[config.mk]
export PLATFORM = ihp-sg13g2
export DESIGN_NAME = seq_mult_param
export DESIGN_NICKNAME = d
export VERILOG_FILES = /design/src/rtl/seq_mult_param.sv
export SDC_FILE = /design/constraint.sdc
export NUM_CORES = 1
export LEC_CHECK = 0
export BUFFER_PORTS_ARGS = -buffer_cell sg13g2_buf_2
export CORE_MARGIN = 30
export CORE_UTILIZATION = 50
export DETAILED_ROUTE_END_ITERATION = 16
export PLACE_DENSITY = 0.8
export SLEW_MARGIN = 5
export SYNTH_ARGS = -nofsm -noshare
export SYNTH_HDL_FRONTEND = slang
export SYNTH_SLANG_ARGS = --single-unit
[constraint.sdc]
create_clock -name clk -period 1.73 [get_ports clk]
set_input_delay 0.0865 -clock clk [delete_from_list [all_inputs] [get_ports clk]]
set_output_delay 0.0865 -clock clk [all_outputs]
set_load 0.02 [all_outputs]
[src/rtl/seq_mult_param.sv]
// Parametrised shift-add sequential multiplier with signed/unsigned mode,
// optional early termination and valid/ready handshakes on both sides.
module seq_mult_param #(
    parameter int A_W        = 8,
    parameter int B_W        = 8,
    parameter int EARLY_TERM = 1
) (
    input  logic             clk,
    input  logic             rst,
    input  logic [A_W-1:0]   a,
    input  logic [B_W-1:0]   b,
    input  logic             ab_signed,
    input  logic             ab_valid,
    output logic             ab_ready,
    output logic [A_W+B_W-1:0] z,
    output logic             z_valid,
    input  logic             z_ready
);

    localparam int Z_W = A_W + B_W;
    localparam int S_W = $clog2(B_W + 1);

    typedef enum logic [1:0] {
        IDLE,
        MULT,
        DONE
    } state_t;

    state_t         state, state_d;
    logic [Z_W-1:0] md, md_d;
    logic [Z_W-1:0] acc, acc_d;
    logic [Z_W-1:0] z_d;
    logic [B_W-1:0] mr, mr_d;
    logic [S_W-1:0] step, step_d;
    logic           neg, neg_d;
    logic           ab_ready_d, z_valid_d;
    logic [A_W-1:0] a_mag;
    logic [B_W-1:0] b_mag;
    logic           term;

    // Negating the most-negative value wraps back to 2^(W-1), which is the
    // correct magnitude when read as W-bit unsigned.
    always_comb begin
        a_mag = (ab_signed && a[A_W-1]) ? -a : a;
        b_mag = (ab_signed && b[B_W-1]) ? -b : b;
        term  = (EARLY_TERM != 0) ? (mr == '0) : (step == S_W'(B_W));
    end

    always_comb begin
        state_d    = state;
        md_d       = md;
        mr_d       = mr;
        acc_d      = acc;
        step_d     = step;
        neg_d      = neg;
        z_d        = z;
        ab_ready_d = ab_ready;
        z_valid_d  = z_valid;

        case (state)
            IDLE: begin
                if (ab_valid && ab_ready) begin
                    md_d       = {{B_W{1'b0}}, a_mag};
                    mr_d       = b_mag;
                    neg_d      = ab_signed & (a[A_W-1] ^ b[B_W-1]);
                    acc_d      = '0;
                    step_d     = '0;
                    ab_ready_d = 1'b0;
                    state_d    = MULT;
                end
            end
            MULT: begin
                if (term) begin
                    z_d       = neg ? -acc : acc;
                    z_valid_d = 1'b1;
                    state_d   = DONE;
                end else begin
                    acc_d  = acc + (mr[0] ? md : '0);
                    md_d   = md << 1;
                    mr_d   = mr >> 1;
                    step_d = step + S_W'(1);
                end
            end
            DONE: begin
                if (z_ready) begin
                    z_valid_d  = 1'b0;
                    ab_ready_d = 1'b1;
                    state_d    = IDLE;
                end
            end
            default: state_d = IDLE;
        endcase
    end

    always_ff @(posedge clk or negedge rst) begin
        if (!rst) begin
            state    <= IDLE;
            md       <= '0;
            mr       <= '0;
            acc      <= '0;
            step     <= '0;
            neg      <= 1'b0;
            z        <= '0;
            ab_ready <= 1'b1;
            z_valid  <= 1'b0;
        end else begin
            state    <= state_d;
            md       <= md_d;
            mr       <= mr_d;
            acc      <= acc_d;
            step     <= step_d;
            neg      <= neg_d;
            z        <= z_d;
            ab_ready <= ab_ready_d;
            z_valid  <= z_valid_d;
        end
    end

endmodule

**Yosys cells after proc, flatten, opt, wreduce, memory -nomap -nowiden**

Index checks and enable logic that the tools add are counted.

- Bits of input ports: 21
- Output and inout bits: 18
- Logic and storage cells: 57
- Register bits: 61

- Bitwise operators: 2
- Add/subtract/negate cells: 4
- Equality and inequality tests: 6
- Reduce and logical (&&, ||, !) cells: 14
- Muxes and demuxes: 23

Operator list:

| operator | number |
|---|---|
| $mux 16 | 6 |
| $pmux 16 s2 | 2 |
| $mux 8 | 4 |
| $add 16x16->16 | 1 |
| $neg 16->16 | 1 |
| $neg 8->8 | 2 |
| $pmux 8 s2 | 1 |
| $reduce_and 3->1 | 4 |
| $logic_not 8->1 | 1 |
| $ne 2x2->1 const B | 4 |
| $mux 2 | 3 |
| $pmux 2 s3 | 1 |
| $reduce_bool 2->1 | 3 |
| $mux 1 | 4 |
| $pmux 1 s2 | 2 |
| $reduce_and 2->1 | 2 |
| $logic_and 1x1->1 | 3 |
| $eq 2x1->1 const B | 1 |
| $eq 2x2->1 const B | 1 |
| $logic_not 2->1 | 1 |
| $and 1x1->1 | 1 |
| $xor 1x1->1 | 1 |

**Logic depth before layout (Yosys ltp)**

Gate-level depths: netlist of the first run.

- Word-level depth: 4
- Mapped depth: 15
- Mapped depth without buffers: 13

**Least setup slack after synthesis of the first run**

No wires, ideal clock.

- Kind: flip-flop to flip-flop
- Start: reg acc[0]
- End: reg acc[14]
- Cell stages (with the launch flop): 16
- Data required time: 1.604 ns
- Slack: -0.178 ns
- Period minus slack after synthesis: 1.908 ns
- Data arrival time: 1.781 ns
- Buffers on the path: 2
- Library setup time: 0.126 ns
- Path through: dfrbpq_1 buf_16 a22oi_1 nor3_1 a221oi_1 or2_1 buf_8 and3_2 or4_1 a22oi_1 a221oi_1 a21oi_1 o21ai_1 mux2_1 o21ai_1 a22oi_1

- Cells in the longest elaborated chain, start to end: 3

RTL lines:

| element | line | source |
|---|---|---|
| start, declared | 31 | `logic [Z_W-1:0] acc, acc_d;` |
| start signal, assigned | 100 | `acc <= '0;` |
| start signal, assigned | 110 | `acc <= acc_d;` |
| $add 16x16->16 | 78 | `acc_d = acc + (mr[0] ? md : '0);` |
| $mux 16 | 73 | `if (term) begin` |
| $pmux 16 s2 | 60 | `case (state)` |

No other way between the ends. The select of a mux whose other input is x is not followed.
A chain may end at the register's enable or synchronous reset.

**Worst setup path after layout of the first run**

- Start: reg acc[1]
- End: reg acc[12]

Same word-level chain as after synthesis.

==> results of run 1 <==
how the worst max path moves through the flow:
stage,endpoint,slack (ps),startpoint
after floorplan,acc[14],-160,acc[0]
after global placement,acc[14],-130,acc[1]
after detailed placement,acc[15],-270,acc[1]
after CTS,acc[12],-180,acc[1]
after global routing,acc[12],-400,acc[1]
final,acc[12],-270,acc[1]
worst register-to-register path: stages, from the launching register on:
cell and delay, ps:
sg13g2_dfrbpq_2 200, sg13g2_a22oi_1 70, sg13g2_or3_1 160, sg13g2_a22oi_1 130, sg13g2_or2_1 110, sg13g2_o21ai_1 90, sg13g2_o21ai_1 140, sg13g2_a221oi_1 140
sg13g2_o21ai_1 190, sg13g2_nand2b_2 150, sg13g2_a21oi_2 60, sg13g2_a221oi_1 190, sg13g2_buf_1 110, sg13g2_nor3_1 30, sg13g2_a21o_1 110
final cells by class:
cell class              instances  area share (%)
clock buffers                  29            5.20
repair buffers                185            16.4
clock inverters                 3           0.177
flip-flops and latches         61            32.5
inverters                      25            1.52
multi-input cells             409            44.2
timing repair:
action                                  CTS  global route
hold buffers                              5             1
cloned                                    0             0
resized for setup                        17             8
endpoints found under the setup margin    9            15
pin swaps                                21            14
hold endpoints to repair                  5             2
setup buffers                            37             6
registers in the layout, indices dropped and copies added, names as in the netlist:
name / count
acc: 16
md: 16
z: 16
mr: 8
state: 2
ab_ready: 1
neg: 1
z_valid: 1
synth_stat cells (11+ instances only):
| cell | instances | area [um2] |
|---|---|---|
| sg13g2_a21oi_1 | 23 | 209 |
| sg13g2_dfrbpq_1 | 61 | 2990 |
| sg13g2_xor2_1 | 21 | 305 |
| sg13g2_nor4_1 | 11 | 120 |
| sg13g2_a21o_1 | 18 | 229 |
| sg13g2_nor3_1 | 14 | 127 |
| sg13g2_nand2b_1 | 13 | 118 |
| sg13g2_buf_8 | 11 | 259 |
| sg13g2_or2_1 | 11 | 99.8 |
| sg13g2_nand3_1 | 28 | 254 |
| sg13g2_buf_1 | 32 | 232 |
| sg13g2_nand2_1 | 78 | 566 |
| sg13g2_o21ai_1 | 90 | 816 |
| sg13g2_xnor2_1 | 21 | 305 |
| sg13g2_nor2_1 | 24 | 174 |
| sg13g2_inv_1 | 24 | 131 |
layer usage:
layer   part of all wire (%)  GRT usage (%)  up-vias
Metal3                    43           9.64      145
Metal5                     0              0        -
Metal4                   4.4              0        0
Metal2                    52           16.2     1881
Metal1                     -              -     2221
kinds of logic after synthesis:
| family | after synthesis | share of synthesized area [%] |
|---|---|---|
| multiplexers | 4 | 0.961 |
| flip-flops | 61 | 38.6 |
| AND/OR/NAND/NOR | 217 | 24.1 |
| AO/OA/AOI/OAI | 146 | 18.5 |
| XOR/XNOR | 42 | 7.87 |
| buffers and inverters | 78 | 9.91 |
metrics by stage:
step	worst slack (ps)	area, um2	std cells
after floorplan	-160	7750	548
after detailed placement	-266	8210	634
after global routing	-404	9200	712
final	-272	9200	712
after CTS	-178	9140	708
after global placement	-134	8210	634
placed cells by master, fill, tap and decap left out, types with 3 or more instances in the layout:
master                synthesis  layout
sg13g2_xnor2_1               21      21
sg13g2_nand3b_1               3       3
sg13g2_nand2b_1              13      12
sg13g2_and2_1                 8       8
sg13g2_nor3_1                14      12
sg13g2_xor2_1                21      21
sg13g2_nor3_2                 1       3
sg13g2_nand3_1               28      28
sg13g2_dlygate4sd3_1          0       6
sg13g2_or2_1                 11      11
sg13g2_a21oi_1               23      19
sg13g2_or3_1                  4       4
sg13g2_a22oi_1               10      10
sg13g2_nand2_1               78      77
sg13g2_inv_1                 24      26
sg13g2_buf_2                  7      48
sg13g2_nor4_1                11       9
sg13g2_dfrbpq_1              61      57
sg13g2_a21oi_2                0       4
sg13g2_a21o_1                18      18
sg13g2_a221oi_1               5       5
sg13g2_nor2_2                 2       4
sg13g2_dfrbpq_2               0       4
sg13g2_buf_1                 32     141
sg13g2_o21ai_1               90      90
sg13g2_buf_8                 11      17
sg13g2_nor2b_1                8       7
sg13g2_nor2_1                24      22
sg13g2_mux2_1                 3       3
sg13g2_nand4_1                8       8
power by group through the flow:
stage	clock network (uW)	logic (uW)	registers, uW
floorplan	0	1770	2910
global placement	0	2110	2970
detailed placement	0	2190	3000
CTS	1240	2490	2990
global route	1310	2890	3050
finish	1220	2620	2990
==> flow_summary.html, run 1 <==
<table>
<tr><th>Metric</th><th>Value</th></tr>
<tr><th colspan="2">Worst setup path</th></tr>
<tr><td>Reg-to-reg startpoint</td><td>acc[1]</td></tr>
<tr><td>Family with the most delay on the worst path</td><td>compound AO/OA/AOI/OAI gates</td></tr>
<tr><td>CP Capture Type</td><td>flop</td></tr>
<tr><td>Worst Path Class, Setup</td><td>reg2reg</td></tr>
<tr><td>WP depth</td><td>14</td></tr>
<tr><td>WP buf/inv</td><td>1</td></tr>
<tr><td>Reg-to-reg slack, setup</td><td>-270 ps</td></tr>
<tr><td>Largest fanout on the critical path</td><td>4</td></tr>
<tr><td>Category of the worst setup path launch point</td><td>flop</td></tr>
<tr><td>Cell-by-cell listing of the critical path</td><td>a22oi_1 -&gt; or3_1 -&gt; a22oi_1 -&gt; or2_1 -&gt; o21ai_1 -&gt; o21ai_1 -&gt; a221oi_1 -&gt; o21ai_1 -&gt; nand2b_2 -&gt; a21oi_2 -&gt; a221oi_1 -&gt; buf_1 -&gt; nor3_1 -&gt; a21o_1</td></tr>
<tr><td>Cell count of the worst reg-to-reg path</td><td>14</td></tr>
<tr><td>Worst R2R End</td><td>acc[12]</td></tr>
<tr><td>Data required time at the worst endpoint</td><td>1950 ps</td></tr>
<tr><td>Worst endpoint data arrival time</td><td>2220 ps</td></tr>
<tr><td>Slowest cell delay on critical path</td><td>200 ps</td></tr>
<tr><td>Cell repeated most along the worst path</td><td>sg13g2_o21ai_1</td></tr>
<tr><td>Max stage delay cell, worst path</td><td>sg13g2_dfrbpq_2</td></tr>
<tr><th colspan="2">Worst hold path</th></tr>
<tr><td>Worst Hold Path Cells</td><td>4</td></tr>
<tr><td>Type of the tightest min-delay check</td><td>in2reg</td></tr>
<tr><td>Hold_sp</td><td>a[6]</td></tr>
<tr><td>Hold endpoint</td><td>md[7]</td></tr>
<tr><th colspan="2">STA</th></tr>
<tr><td>Relative slew slack</td><td>90.8%</td></tr>
<tr><td>Final Skew</td><td>4.57 ps</td></tr>
<tr><td>Setup TNS</td><td>-1990 ps</td></tr>
<tr><td>Max-fanout violation count</td><td>1</td></tr>
<tr><td>Max-slew violation count</td><td>0</td></tr>
<tr><td>Minimum setup slack in the final design</td><td>-272 ps</td></tr>
<tr><td>Tightest Pin Transition</td><td>231 ps</td></tr>
<tr><td>Final hold slack</td><td>25.3 ps</td></tr>
<tr><td>Time the final worst path needs with I/O delays and setup</td><td>2000 ps</td></tr>
<tr><td>Endpoints failing hold</td><td>0</td></tr>
<tr><td>Final clock period utilization by the worst path</td><td>116%</td></tr>
<tr><td>Peak Freq</td><td>500 MHz</td></tr>
<tr><td>Unrepaired setup endpoints after global routing</td><td>yes</td></tr>
<tr><td>Number of setup violations in the final report</td><td>11</td></tr>
<tr><th colspan="2">Routing</th></tr>
<tr><td>Iteration-0 DRC Markers</td><td>245</td></tr>
<tr><td>Detail-routed net length per standard cell</td><td>21.8 um</td></tr>
<tr><td>Avg Vias per Cell</td><td>5.96</td></tr>
<tr><td>Overall via count from detail_route</td><td>4247</td></tr>
<tr><td>Wire length on Metal2</td><td>8140 um</td></tr>
<tr><td>Initial DRT Pass Iterations</td><td>4</td></tr>
<tr><td>Wire length on Metal3</td><td>6700 um</td></tr>
<tr><td>DRT antenna net count</td><td>0</td></tr>
<tr><td>Wire length on Metal4</td><td>677 um</td></tr>
<tr><td>Final wirelength</td><td>15500 um</td></tr>
<tr><td>DRC errors left</td><td>0</td></tr>
<tr><th colspan="2">Pwr</th></tr>
<tr><td>Leak Pwr</td><td>0.415 uW</td></tr>
<tr><td>Fraction of power consumed by the clock network</td><td>17.8%</td></tr>
<tr><td>Power after layout</td><td>6830 uW</td></tr>
<tr><td>Internal power contribution</td><td>4610 uW</td></tr>
<tr><td>Pwr per Cell Area</td><td>742 nW/um2</td></tr>
<tr><td>Combinational share of power</td><td>38.4%</td></tr>
<tr><td>Relative contribution of sequential cells to total power</td><td>43.8%</td></tr>
<tr><td>Switch Pwr</td><td>2230 uW</td></tr>
<tr><td>Proportion of total power due to net switching</td><td>32.6%</td></tr>
<tr><td>Worst ir drop on vdd</td><td>0.0140 V</td></tr>
<tr><th colspan="2">Status</th></tr>
<tr><td>Violated checks</td><td>max-fanout violations, negative setup slack</td></tr>
<tr><td>Result of the run</td><td>complete, but fails checks</td></tr>
<tr><th colspan="2">Yosys</th></tr>
<tr><td>Nets in the synthesized netlist</td><td>569</td></tr>
<tr><td>Netlist area before placement</td><td>7740 um2</td></tr>
<tr><td>Unique cell type count in the Yosys netlist</td><td>35</td></tr>
<tr><td>Most common flop cell mapped by yosys</td><td>sg13g2_dfrbpq_1</td></tr>
<tr><td>Synth Warn #</td><td>1</td></tr>
<tr><td>Syn_area_per_cell</td><td>14.1 um2</td></tr>
<tr><td>Post-synthesis sequential area ratio</td><td>38.6%</td></tr>
<tr><td>Post-synthesis cell count</td><td>548</td></tr>
<tr><td>Register bit total from synthesis</td><td>61</td></tr>
<tr><th colspan="2">GRT</th></tr>
<tr><td>Pin count of the biggest net entering global routing</td><td>17</td></tr>
<tr><td>Overall overflow remaining after global route</td><td>0</td></tr>
<tr><td>Vias in the first global route</td><td>4074</td></tr>
<tr><td>Number of antenna violations at the first check in global routing</td><td>0</td></tr>
<tr><td>Global-route wire length before repair</td><td>25300 um</td></tr>
<tr><td>Total routing usage reported by global routing</td><td>6.28%</td></tr>
<tr><th colspan="2">Floorplanning</th></tr>
<tr><td>Die X</td><td>184 um</td></tr>
<tr><td>Row count</td><td>32</td></tr>
<tr><td>Core area</td><td>15000 um2</td></tr>
<tr><td>Inserted tap cell count</td><td>0</td></tr>
<tr><td>Die Y</td><td>184 um</td></tr>
<tr><td>Effective utilization at floorplan</td><td>51.7%</td></tr>
<tr><td>Number of primary I/O pins</td><td>39</td></tr>
<tr><td>Die outline area</td><td>34000 um2</td></tr>
<tr><th colspan="2">Clock tree</th></tr>
<tr><td>TritonCTS clock tree</td><td>built</td></tr>
<tr><td>Clock Sink Count</td><td>61</td></tr>
<tr><td>Clock transition at the registers of the reported paths</td><td>30 ps</td></tr>
<tr><td>CTS Buf Count</td><td>17</td></tr>
<tr><td>Library cell used as clock root buffer</td><td>sg13g2_buf_4</td></tr>
<tr><td>Clk Latency, worst-skew pair</td><td>330 ps</td></tr>
<tr><td>Clock tree buffer depth</td><td>2</td></tr>
<tr><td>H-tree levels</td><td>4</td></tr>
<tr><th colspan="2">Cells and area</th></tr>
<tr><td>Area of combinational cells with multiple inputs</td><td>4070 um2</td></tr>
<tr><td>Layout-stage area growth over the synthesis result</td><td>18.9%</td></tr>
<tr><td>FILL cells</td><td>788</td></tr>
<tr><td>Final #Nets</td><td>720</td></tr>
<tr><td>Total area of sequential cells</td><td>3000 um2</td></tr>
<tr><td>Final Util</td><td>61.4%</td></tr>
<tr><td>Fraction of final layout cells with drive strength greater than 1</td><td>12.9%</td></tr>
<tr><td>Antenna cells</td><td>0</td></tr>
<tr><th colspan="2">Placed design</th></tr>
<tr><td>IO Port Bufs</td><td>38</td></tr>
<tr><td>HPWL reported at the end of detailed placement</td><td>11400 um</td></tr>
<tr><td>Weighted congestion reported at the end of routability-driven placement</td><td>0.502</td></tr>
<tr><th colspan="2">Run</th></tr>
<tr><td>Maximum capacitance violations</td><td>0</td></tr>
</table>
Note: power is estimated with default switching activity, not from simulation.
==> run 2, diff against run 1 <==
- CAP_MARGIN: default -> 20
- CORE_UTILIZATION: 50 -> 55
- PLACE_DENSITY: 0.8 -> 0.87
==> run 2 against run 1 <==
Effect of this change:
- the run still ends with max-fanout violations, negative setup slack unresolved
- cell area fell by 0.71%
- clock skew is 0.60 ps higher
- count of clock-buffer cells in the layout stayed put
- non-clock buffer count decreased by 14
- critical endpoint is now acc[9]
- highest routed layer is now Metal5
==> flow_summary.html, run 2 (synthesized netlist as in run 1, its figures left out) <==
<table>
<tr><th>Metric</th><th>Value</th></tr>
<tr><th colspan="2">Status</th></tr>
<tr><td>Result of the run</td><td>complete, but fails checks</td></tr>
<tr><td>Violated checks</td><td>max-fanout violations, negative setup slack</td></tr>
<tr><th colspan="2">Cells and area</th></tr>
<tr><td>Most common cell after layout, fill and taps aside</td><td>sg13g2_buf_1</td></tr>
<tr><td>Final cell count without fillers</td><td>698</td></tr>
<tr><td>Final #Nets</td><td>706</td></tr>
<tr><td>Antenna cells</td><td>0</td></tr>
<tr><td>Highest-count cells in the layout ignoring fill and taps</td><td>122 x sg13g2_buf_1, 90 x sg13g2_o21ai_1, 73 x sg13g2_nand2_1, 55 x sg13g2_dfrbpq_1, 51 x sg13g2_buf_2</td></tr>
<tr><td>Layout-stage area growth over the synthesis result</td><td>18.0%</td></tr>
<tr><td>Fraction of final layout cells with drive strength greater than 1</td><td>13.9%</td></tr>
<tr><td>Cell area after layout</td><td>9140 um2</td></tr>
<tr><td>Regs by FF count</td><td>acc x16, md x16, z x16</td></tr>
<tr><th colspan="2">Clock tree</th></tr>
<tr><td>TritonCTS clock tree</td><td>built</td></tr>
<tr><td>Clock tree buffer depth</td><td>2</td></tr>
<tr><td>Clock Sink Count</td><td>61</td></tr>
<tr><td>Clock transition at the registers of the reported paths</td><td>30 ps</td></tr>
<tr><td>Clk Latency, worst-skew pair</td><td>340 ps</td></tr>
<tr><td>H-tree levels</td><td>4</td></tr>
<tr><td>Library cell used as clock root buffer</td><td>sg13g2_buf_4</td></tr>
<tr><td>CTS Buf Count</td><td>17</td></tr>
<tr><th colspan="2">Pwr</th></tr>
<tr><td>Pwr per Cell Area</td><td>754 nW/um2</td></tr>
<tr><td>Leak Pwr</td><td>0.355 uW</td></tr>
<tr><td>Worst ir drop on vdd</td><td>0.0149 V</td></tr>
<tr><th colspan="2">Placed design</th></tr>
<tr><td>HPWL reported at the end of detailed placement</td><td>11600 um</td></tr>
<tr><td>IO Port Bufs</td><td>38</td></tr>
<tr><td>Cell count after placement</td><td>629</td></tr>
<tr><td>DP Worst Slack</td><td>-208 ps</td></tr>
<tr><td>Area after detailed placement</td><td>8170 um2</td></tr>
<tr><td>Weighted congestion reported at the end of routability-driven placement</td><td>0.498</td></tr>
<tr><th colspan="2">GRT</th></tr>
<tr><td>Total routing usage reported by global routing</td><td>7.05%</td></tr>
<tr><td>Overall overflow remaining after global route</td><td>0</td></tr>
<tr><td>Global-route wire length before repair</td><td>26100 um</td></tr>
<tr><td>Vias in the first global route</td><td>4137</td></tr>
<tr><td>Number of antenna violations at the first check in global routing</td><td>0</td></tr>
<tr><td>Pin count of the biggest net entering global routing</td><td>17</td></tr>
<tr><th colspan="2">Run</th></tr>
<tr><td>Maximum capacitance violations</td><td>0</td></tr>
<tr><th colspan="2">Worst setup path</th></tr>
<tr><td>Reg-to-reg slack, setup</td><td>-270 ps</td></tr>
<tr><td>CP Capture Type</td><td>flop</td></tr>
<tr><td>Category of the worst setup path launch point</td><td>flop</td></tr>
<tr><td>Worst endpoint data arrival time</td><td>2210 ps</td></tr>
<tr><td>Data required time at the worst endpoint</td><td>1950 ps</td></tr>
<tr><td>Worst Path Class, Setup</td><td>reg2reg</td></tr>
<tr><td>Largest fanout on the critical path</td><td>3</td></tr>
<tr><th colspan="2">STA</th></tr>
<tr><td>Setup TNS</td><td>-1760 ps</td></tr>
<tr><td>Endpoints failing hold</td><td>0</td></tr>
<tr><td>Max-slew violation count</td><td>0</td></tr>
<tr><td>Final hold slack</td><td>18.2 ps</td></tr>
<tr><td>Peak Freq</td><td>501 MHz</td></tr>
<tr><td>Number of setup violations in the final report</td><td>11</td></tr>
<tr><td>Final clock period utilization by the worst path</td><td>115%</td></tr>
<tr><td>Tightest Pin Transition</td><td>289 ps</td></tr>
<tr><td>Time the final worst path needs with I/O delays and setup</td><td>2000 ps</td></tr>
<tr><td>Relative slew slack</td><td>88.5%</td></tr>
<tr><td>Final Skew</td><td>5.18 ps</td></tr>
<tr><td>Minimum setup slack in the final design</td><td>-267 ps</td></tr>
<tr><td>Unrepaired setup endpoints after global routing</td><td>yes</td></tr>
<tr><td>Max-fanout violation count</td><td>1</td></tr>
<tr><th colspan="2">Routing</th></tr>
<tr><td>Wire length on Metal2</td><td>8430 um</td></tr>
<tr><td>Top layer used by detailed routing</td><td>Metal5</td></tr>
<tr><td>DRC errors left</td><td>0</td></tr>
<tr><td>Overall via count from detail_route</td><td>4352</td></tr>
<tr><td>Avg Vias per Cell</td><td>6.23</td></tr>
<tr><td>Final wirelength</td><td>16200 um</td></tr>
<tr><td>Detail-routed net length per standard cell</td><td>23.2 um</td></tr>
<tr><td>Wire length on Metal3</td><td>6590 um</td></tr>
<tr><td>Initial DRT Pass Iterations</td><td>5</td></tr>
<tr><td>Wire length on Metal4</td><td>1140 um</td></tr>
<tr><td>Iteration-0 DRC Markers</td><td>294</td></tr>
<tr><td>DRT antenna net count</td><td>0</td></tr>
<tr><th colspan="2">Floorplanning</th></tr>
<tr><td>Number of primary I/O pins</td><td>39</td></tr>
<tr><td>Die X</td><td>179 um</td></tr>
<tr><td>Die outline area</td><td>31900 um2</td></tr>
<tr><td>Effective utilization at floorplan</td><td>56.0%</td></tr>
<tr><td>Core area</td><td>13800 um2</td></tr>
<tr><td>Die Y</td><td>179 um</td></tr>
<tr><td>Inserted tap cell count</td><td>0</td></tr>
<tr><td>Row count</td><td>31</td></tr>
<tr><th colspan="2">Worst hold path</th></tr>
<tr><td>Type of the tightest min-delay check</td><td>in2reg</td></tr>
</table>
run 2: cell type report:
| type | instances | area (um2) |
|---|---|---|
| Clock buffer | 29 | 479 |
| Clock inverter | 3 | 16.3 |
| Fill cell | 673 | 4700 |
| Inverter | 25 | 138 |
| Multi-Input combinational cell | 409 | 4070 |
| Sequential cell | 61 | 3000 |
| Timing Repair Buffer | 171 | 1440 |
run 2: repair_timing:
action	in CTS	in global routing
hold buffers	7	1
gates resized for setup	19	11
pin swaps	24	22
endpoints found under the hold margin	10	1
setup endpoints to repair	9	16
gates cloned	0	0
setup buffers	45	17
run 2: critical path, cell delays in order, from the launching register on:
cell and delay, ps:
sg13g2_dfrbpq_2 210, sg13g2_a22oi_1 80, sg13g2_or3_1 150, sg13g2_a22oi_1 120, sg13g2_or2_1 110, sg13g2_o21ai_1 90
sg13g2_o21ai_1 140, sg13g2_buf_1 100, sg13g2_buf_1 70, sg13g2_buf_1 70, sg13g2_buf_1 70, sg13g2_buf_1 60
sg13g2_buf_1 60, sg13g2_a21oi_1 60, sg13g2_o21ai_1 110, sg13g2_xor2_1 150, sg13g2_a21oi_1 80, sg13g2_o21ai_1 100
sg13g2_o21ai_1 60
run 2: stage by stage:
| step | total power [uW] | util (%) |
|---|---|---|
| final | 6890 | 66.1 |
| after CTS | 6890 | 66.4 |
| after floorplan | 4680 | - |
| after detailed placement | 5220 | 59.0 |
| after global routing | 7320 | 66.1 |
| after global placement | 5070 | 59.0 |
run 2: routing by layer:
metal / vias to the layer above / track usage (%)
Metal5: - / 0
Metal4: 4 / 0.296
Metal3: 202 / 10.0
Metal2: 1951 / 18.9
Metal1: 2195 / -
run 2: worst paths after layout:
kind                               start  endpoint  cells past startpoint
max in group asynchronous            rst   acc[15]                      4
min in group asynchronous            rst     mr[2]                      2
worst max register to register    acc[1]    acc[9]                     18
worst min-delay path            ab_valid  ab_ready                      4
worst max-delay path              acc[1]    acc[9]                     18
worst min register to register      z[9]      z[9]                      2
run 2: where the power goes:
| part | switching (uW) | internal, uW |
|---|---|---|
| combinational | 1490 | 1170 |
| sequential | 360 | 2660 |
| clock | 437 | 779 |
==> run 3, diff against run 2 <==
- CORE_ASPECT_RATIO: default -> 0.9
==> run 3 against run 2 <==
Effect of this change:
- the flow still finishes with violations (max-fanout violations, negative setup slack)
- cell area is 0.44% higher
- critical endpoint is now acc[12]
- setup slack worse by 43 ps
- global-route usage is 0.35 points lower
- highest routed layer unchanged
==> flow_summary.html, run 3 (synthesized netlist as in run 1, its figures left out) <==
<table>
<tr><th>Metric</th><th>Value</th></tr>
<tr><th colspan="2">Floorplanning</th></tr>
<tr><td>Number of primary I/O pins</td><td>39</td></tr>
<tr><td>Inserted tap cell count</td><td>0</td></tr>
<tr><td>Die X</td><td>185 um</td></tr>
<tr><td>Core area</td><td>13700 um2</td></tr>
<tr><td>Die Y</td><td>173 um</td></tr>
<tr><td>Die outline area</td><td>31900 um2</td></tr>
<tr><td>Row count</td><td>29</td></tr>
<tr><td>Effective utilization at floorplan</td><td>56.6%</td></tr>
<tr><th colspan="2">Clock tree</th></tr>
<tr><td>H-tree levels</td><td>4</td></tr>
<tr><td>Library cell used as clock root buffer</td><td>sg13g2_buf_4</td></tr>
<tr><td>Clk Latency, worst-skew pair</td><td>330 ps</td></tr>
<tr><td>Clock Sink Count</td><td>61</td></tr>
<tr><td>Clock transition at the registers of the reported paths</td><td>30 ps</td></tr>
<tr><td>CTS Buf Count</td><td>17</td></tr>
<tr><td>TritonCTS clock tree</td><td>built</td></tr>
<tr><td>Clock tree buffer depth</td><td>2</td></tr>
<tr><th colspan="2">GRT</th></tr>
<tr><td>Vias in the first global route</td><td>4182</td></tr>
<tr><td>Overall overflow remaining after global route</td><td>0</td></tr>
<tr><td>Global-route wire length before repair</td><td>25400 um</td></tr>
<tr><td>Pin count of the biggest net entering global routing</td><td>17</td></tr>
<tr><td>Number of antenna violations at the first check in global routing</td><td>0</td></tr>
<tr><td>Total routing usage reported by global routing</td><td>6.70%</td></tr>
<tr><th colspan="2">Pwr</th></tr>
<tr><td>Pwr per Cell Area</td><td>752 nW/um2</td></tr>
<tr><td>Worst ir drop on vdd</td><td>0.0105 V</td></tr>
<tr><td>Leak Pwr</td><td>0.340 uW</td></tr>
<tr><th colspan="2">Routing</th></tr>
<tr><td>Iteration-0 DRC Markers</td><td>289</td></tr>
<tr><td>Avg Vias per Cell</td><td>6.20</td></tr>
<tr><td>DRC errors left</td><td>0</td></tr>
<tr><td>Detail-routed net length per standard cell</td><td>22.3 um</td></tr>
<tr><td>Wire length on Metal3</td><td>6680 um</td></tr>
<tr><td>DRT antenna net count</td><td>0</td></tr>
<tr><td>Wire length on Metal2</td><td>8200 um</td></tr>
<tr><td>Wire length on Metal4</td><td>839 um</td></tr>
<tr><td>Initial DRT Pass Iterations</td><td>4</td></tr>
<tr><td>Final wirelength</td><td>15700 um</td></tr>
<tr><td>Overall via count from detail_route</td><td>4368</td></tr>
<tr><th colspan="2">Cells and area</th></tr>
<tr><td>Antenna cells</td><td>0</td></tr>
<tr><td>Regs by FF count</td><td>acc x16, md x16, z x16</td></tr>
<tr><td>Final #Nets</td><td>712</td></tr>
<tr><td>Highest-count cells in the layout ignoring fill and taps</td><td>130 x sg13g2_buf_1, 90 x sg13g2_o21ai_1, 75 x sg13g2_nand2_1, 55 x sg13g2_dfrbpq_1, 48 x sg13g2_buf_2</td></tr>
<tr><td>Fraction of final layout cells with drive strength greater than 1</td><td>13.2%</td></tr>
<tr><td>Most common cell after layout, fill and taps aside</td><td>sg13g2_buf_1</td></tr>
<tr><td>Layout-stage area growth over the synthesis result</td><td>18.5%</td></tr>
<tr><th colspan="2">STA</th></tr>
<tr><td>Max-fanout violation count</td><td>1</td></tr>
<tr><td>Number of setup violations in the final report</td><td>13</td></tr>
<tr><td>Peak Freq</td><td>490 MHz</td></tr>
<tr><td>Tightest Pin Transition</td><td>248 ps</td></tr>
<tr><td>Unrepaired setup endpoints after global routing</td><td>yes</td></tr>
<tr><td>Relative slew slack</td><td>90.1%</td></tr>
<tr><td>Final clock period utilization by the worst path</td><td>118%</td></tr>
<tr><td>Minimum setup slack in the final design</td><td>-310 ps</td></tr>
<tr><td>Max-slew violation count</td><td>0</td></tr>
<tr><td>Final Skew</td><td>6.34 ps</td></tr>
<tr><td>Setup TNS</td><td>-2470 ps</td></tr>
<tr><td>Endpoints failing hold</td><td>0</td></tr>
<tr><td>Time the final worst path needs with I/O delays and setup</td><td>2040 ps</td></tr>
<tr><th colspan="2">Placed design</th></tr>
<tr><td>HPWL reported at the end of detailed placement</td><td>11400 um</td></tr>
<tr><td>IO Port Bufs</td><td>38</td></tr>
<tr><td>DP Worst Slack</td><td>-251 ps</td></tr>
<tr><td>Weighted congestion reported at the end of routability-driven placement</td><td>0.510</td></tr>
<tr><th colspan="2">Worst setup path</th></tr>
<tr><td>Largest fanout on the critical path</td><td>4</td></tr>
<tr><td>CP Capture Type</td><td>flop</td></tr>
<tr><td>Category of the worst setup path launch point</td><td>flop</td></tr>
<tr><td>Cell count of the worst reg-to-reg path</td><td>13</td></tr>
<tr><td>Data required time at the worst endpoint</td><td>1940 ps</td></tr>
<tr><td>Worst endpoint data arrival time</td><td>2250 ps</td></tr>
<tr><td>Worst Path Class, Setup</td><td>reg2reg</td></tr>
<tr><th colspan="2">Run</th></tr>
<tr><td>Maximum capacitance violations</td><td>0</td></tr>
<tr><th colspan="2">Status</th></tr>
<tr><td>Violated checks</td><td>max-fanout violations, negative setup slack</td></tr>
<tr><td>Result of the run</td><td>complete, but fails checks</td></tr>
<tr><th colspan="2">Worst hold path</th></tr>
<tr><td>Worst Hold Path Cells</td><td>4</td></tr>
<tr><td>Type of the tightest min-delay check</td><td>in2reg</td></tr>
</table>
-- run 3: timing repair --
| action | in CTS | in global routing |
|---|---|---|
| setup endpoints to repair | 9 | 14 |
| resized for setup | 19 | 9 |
| pin swaps | 25 | 27 |
| setup buffers | 40 | 13 |
| hold buffers | 6 | 1 |
| hold endpoints to repair | 5 | 4 |
-- run 3: layer usage --
metal	global-route usage, %	vias up	part of all wire (%)
Metal1	-	2200	-
Metal2	17.5	1987	52
Metal3	10.2	179	43
Metal4	0	2	5.3
Metal5	0	-	0.013
-- run 3: stage by stage --
stage / instances / util (%) / total power, uW / hold WS, ps / instance area, um2
2_1_floorplan: 548 / - / 4680 / 168 / 7750
3_3_place_gp: 628 / 59.6 / 5070 / 239 / 8160
3_5_place_dp: 628 / 59.6 / 5210 / 256 / 8160
4_1_cts: 703 / 66.7 / 6780 / 6.08 / 9120
5_1_grt: 704 / 67.1 / 7310 / 22.8 / 9180
6_report: 704 / 67.1 / 6910 / 38.6 / 9180
-- run 3: area by class of cell --
cell class	instances	area, um2
fillers	665	4500
flip-flops and latches	61	3000
multi-input cells	409	4060
repair buffers	177	1490
clock inverters	3	16.3
inverters	25	138
clock buffers	29	479
-- run 3: report_power, final --
| group | internal (uW) | total, uW | switching (uW) |
|---|---|---|---|
| combinational | 1220 | 2710 | 1490 |
| clock | 778 | 1200 | 422 |
| sequential | 2660 | 3000 | 339 |
-- run 3: worst paths after layout --
path	start	to	slack, ps
setup / recovery	acc[1]	acc[12]	-310
hold / removal	a[6]	md[7]	40
setup reg to reg	acc[1]	acc[12]	-310
hold reg to reg	z[13]	z[13]	280
max in group asynchronous	rst	acc[5]	830
min in group asynchronous	rst	mr[0]	380
-- run 3: worst max-delay path: stages, from the launching register on --
cell and delay (ps):
sg13g2_dfrbpq_2 210, sg13g2_a22oi_1 80, sg13g2_or3_1 150, sg13g2_a22oi_1 120, sg13g2_or2_1 120, sg13g2_o21ai_1 110
sg13g2_o21ai_1 160, sg13g2_a221oi_1 140, sg13g2_o21ai_1 200, sg13g2_nand2b_1 130, sg13g2_a21oi_1 70, sg13g2_a221oi_1 210
sg13g2_a21o_1 160, sg13g2_a21o_1 90
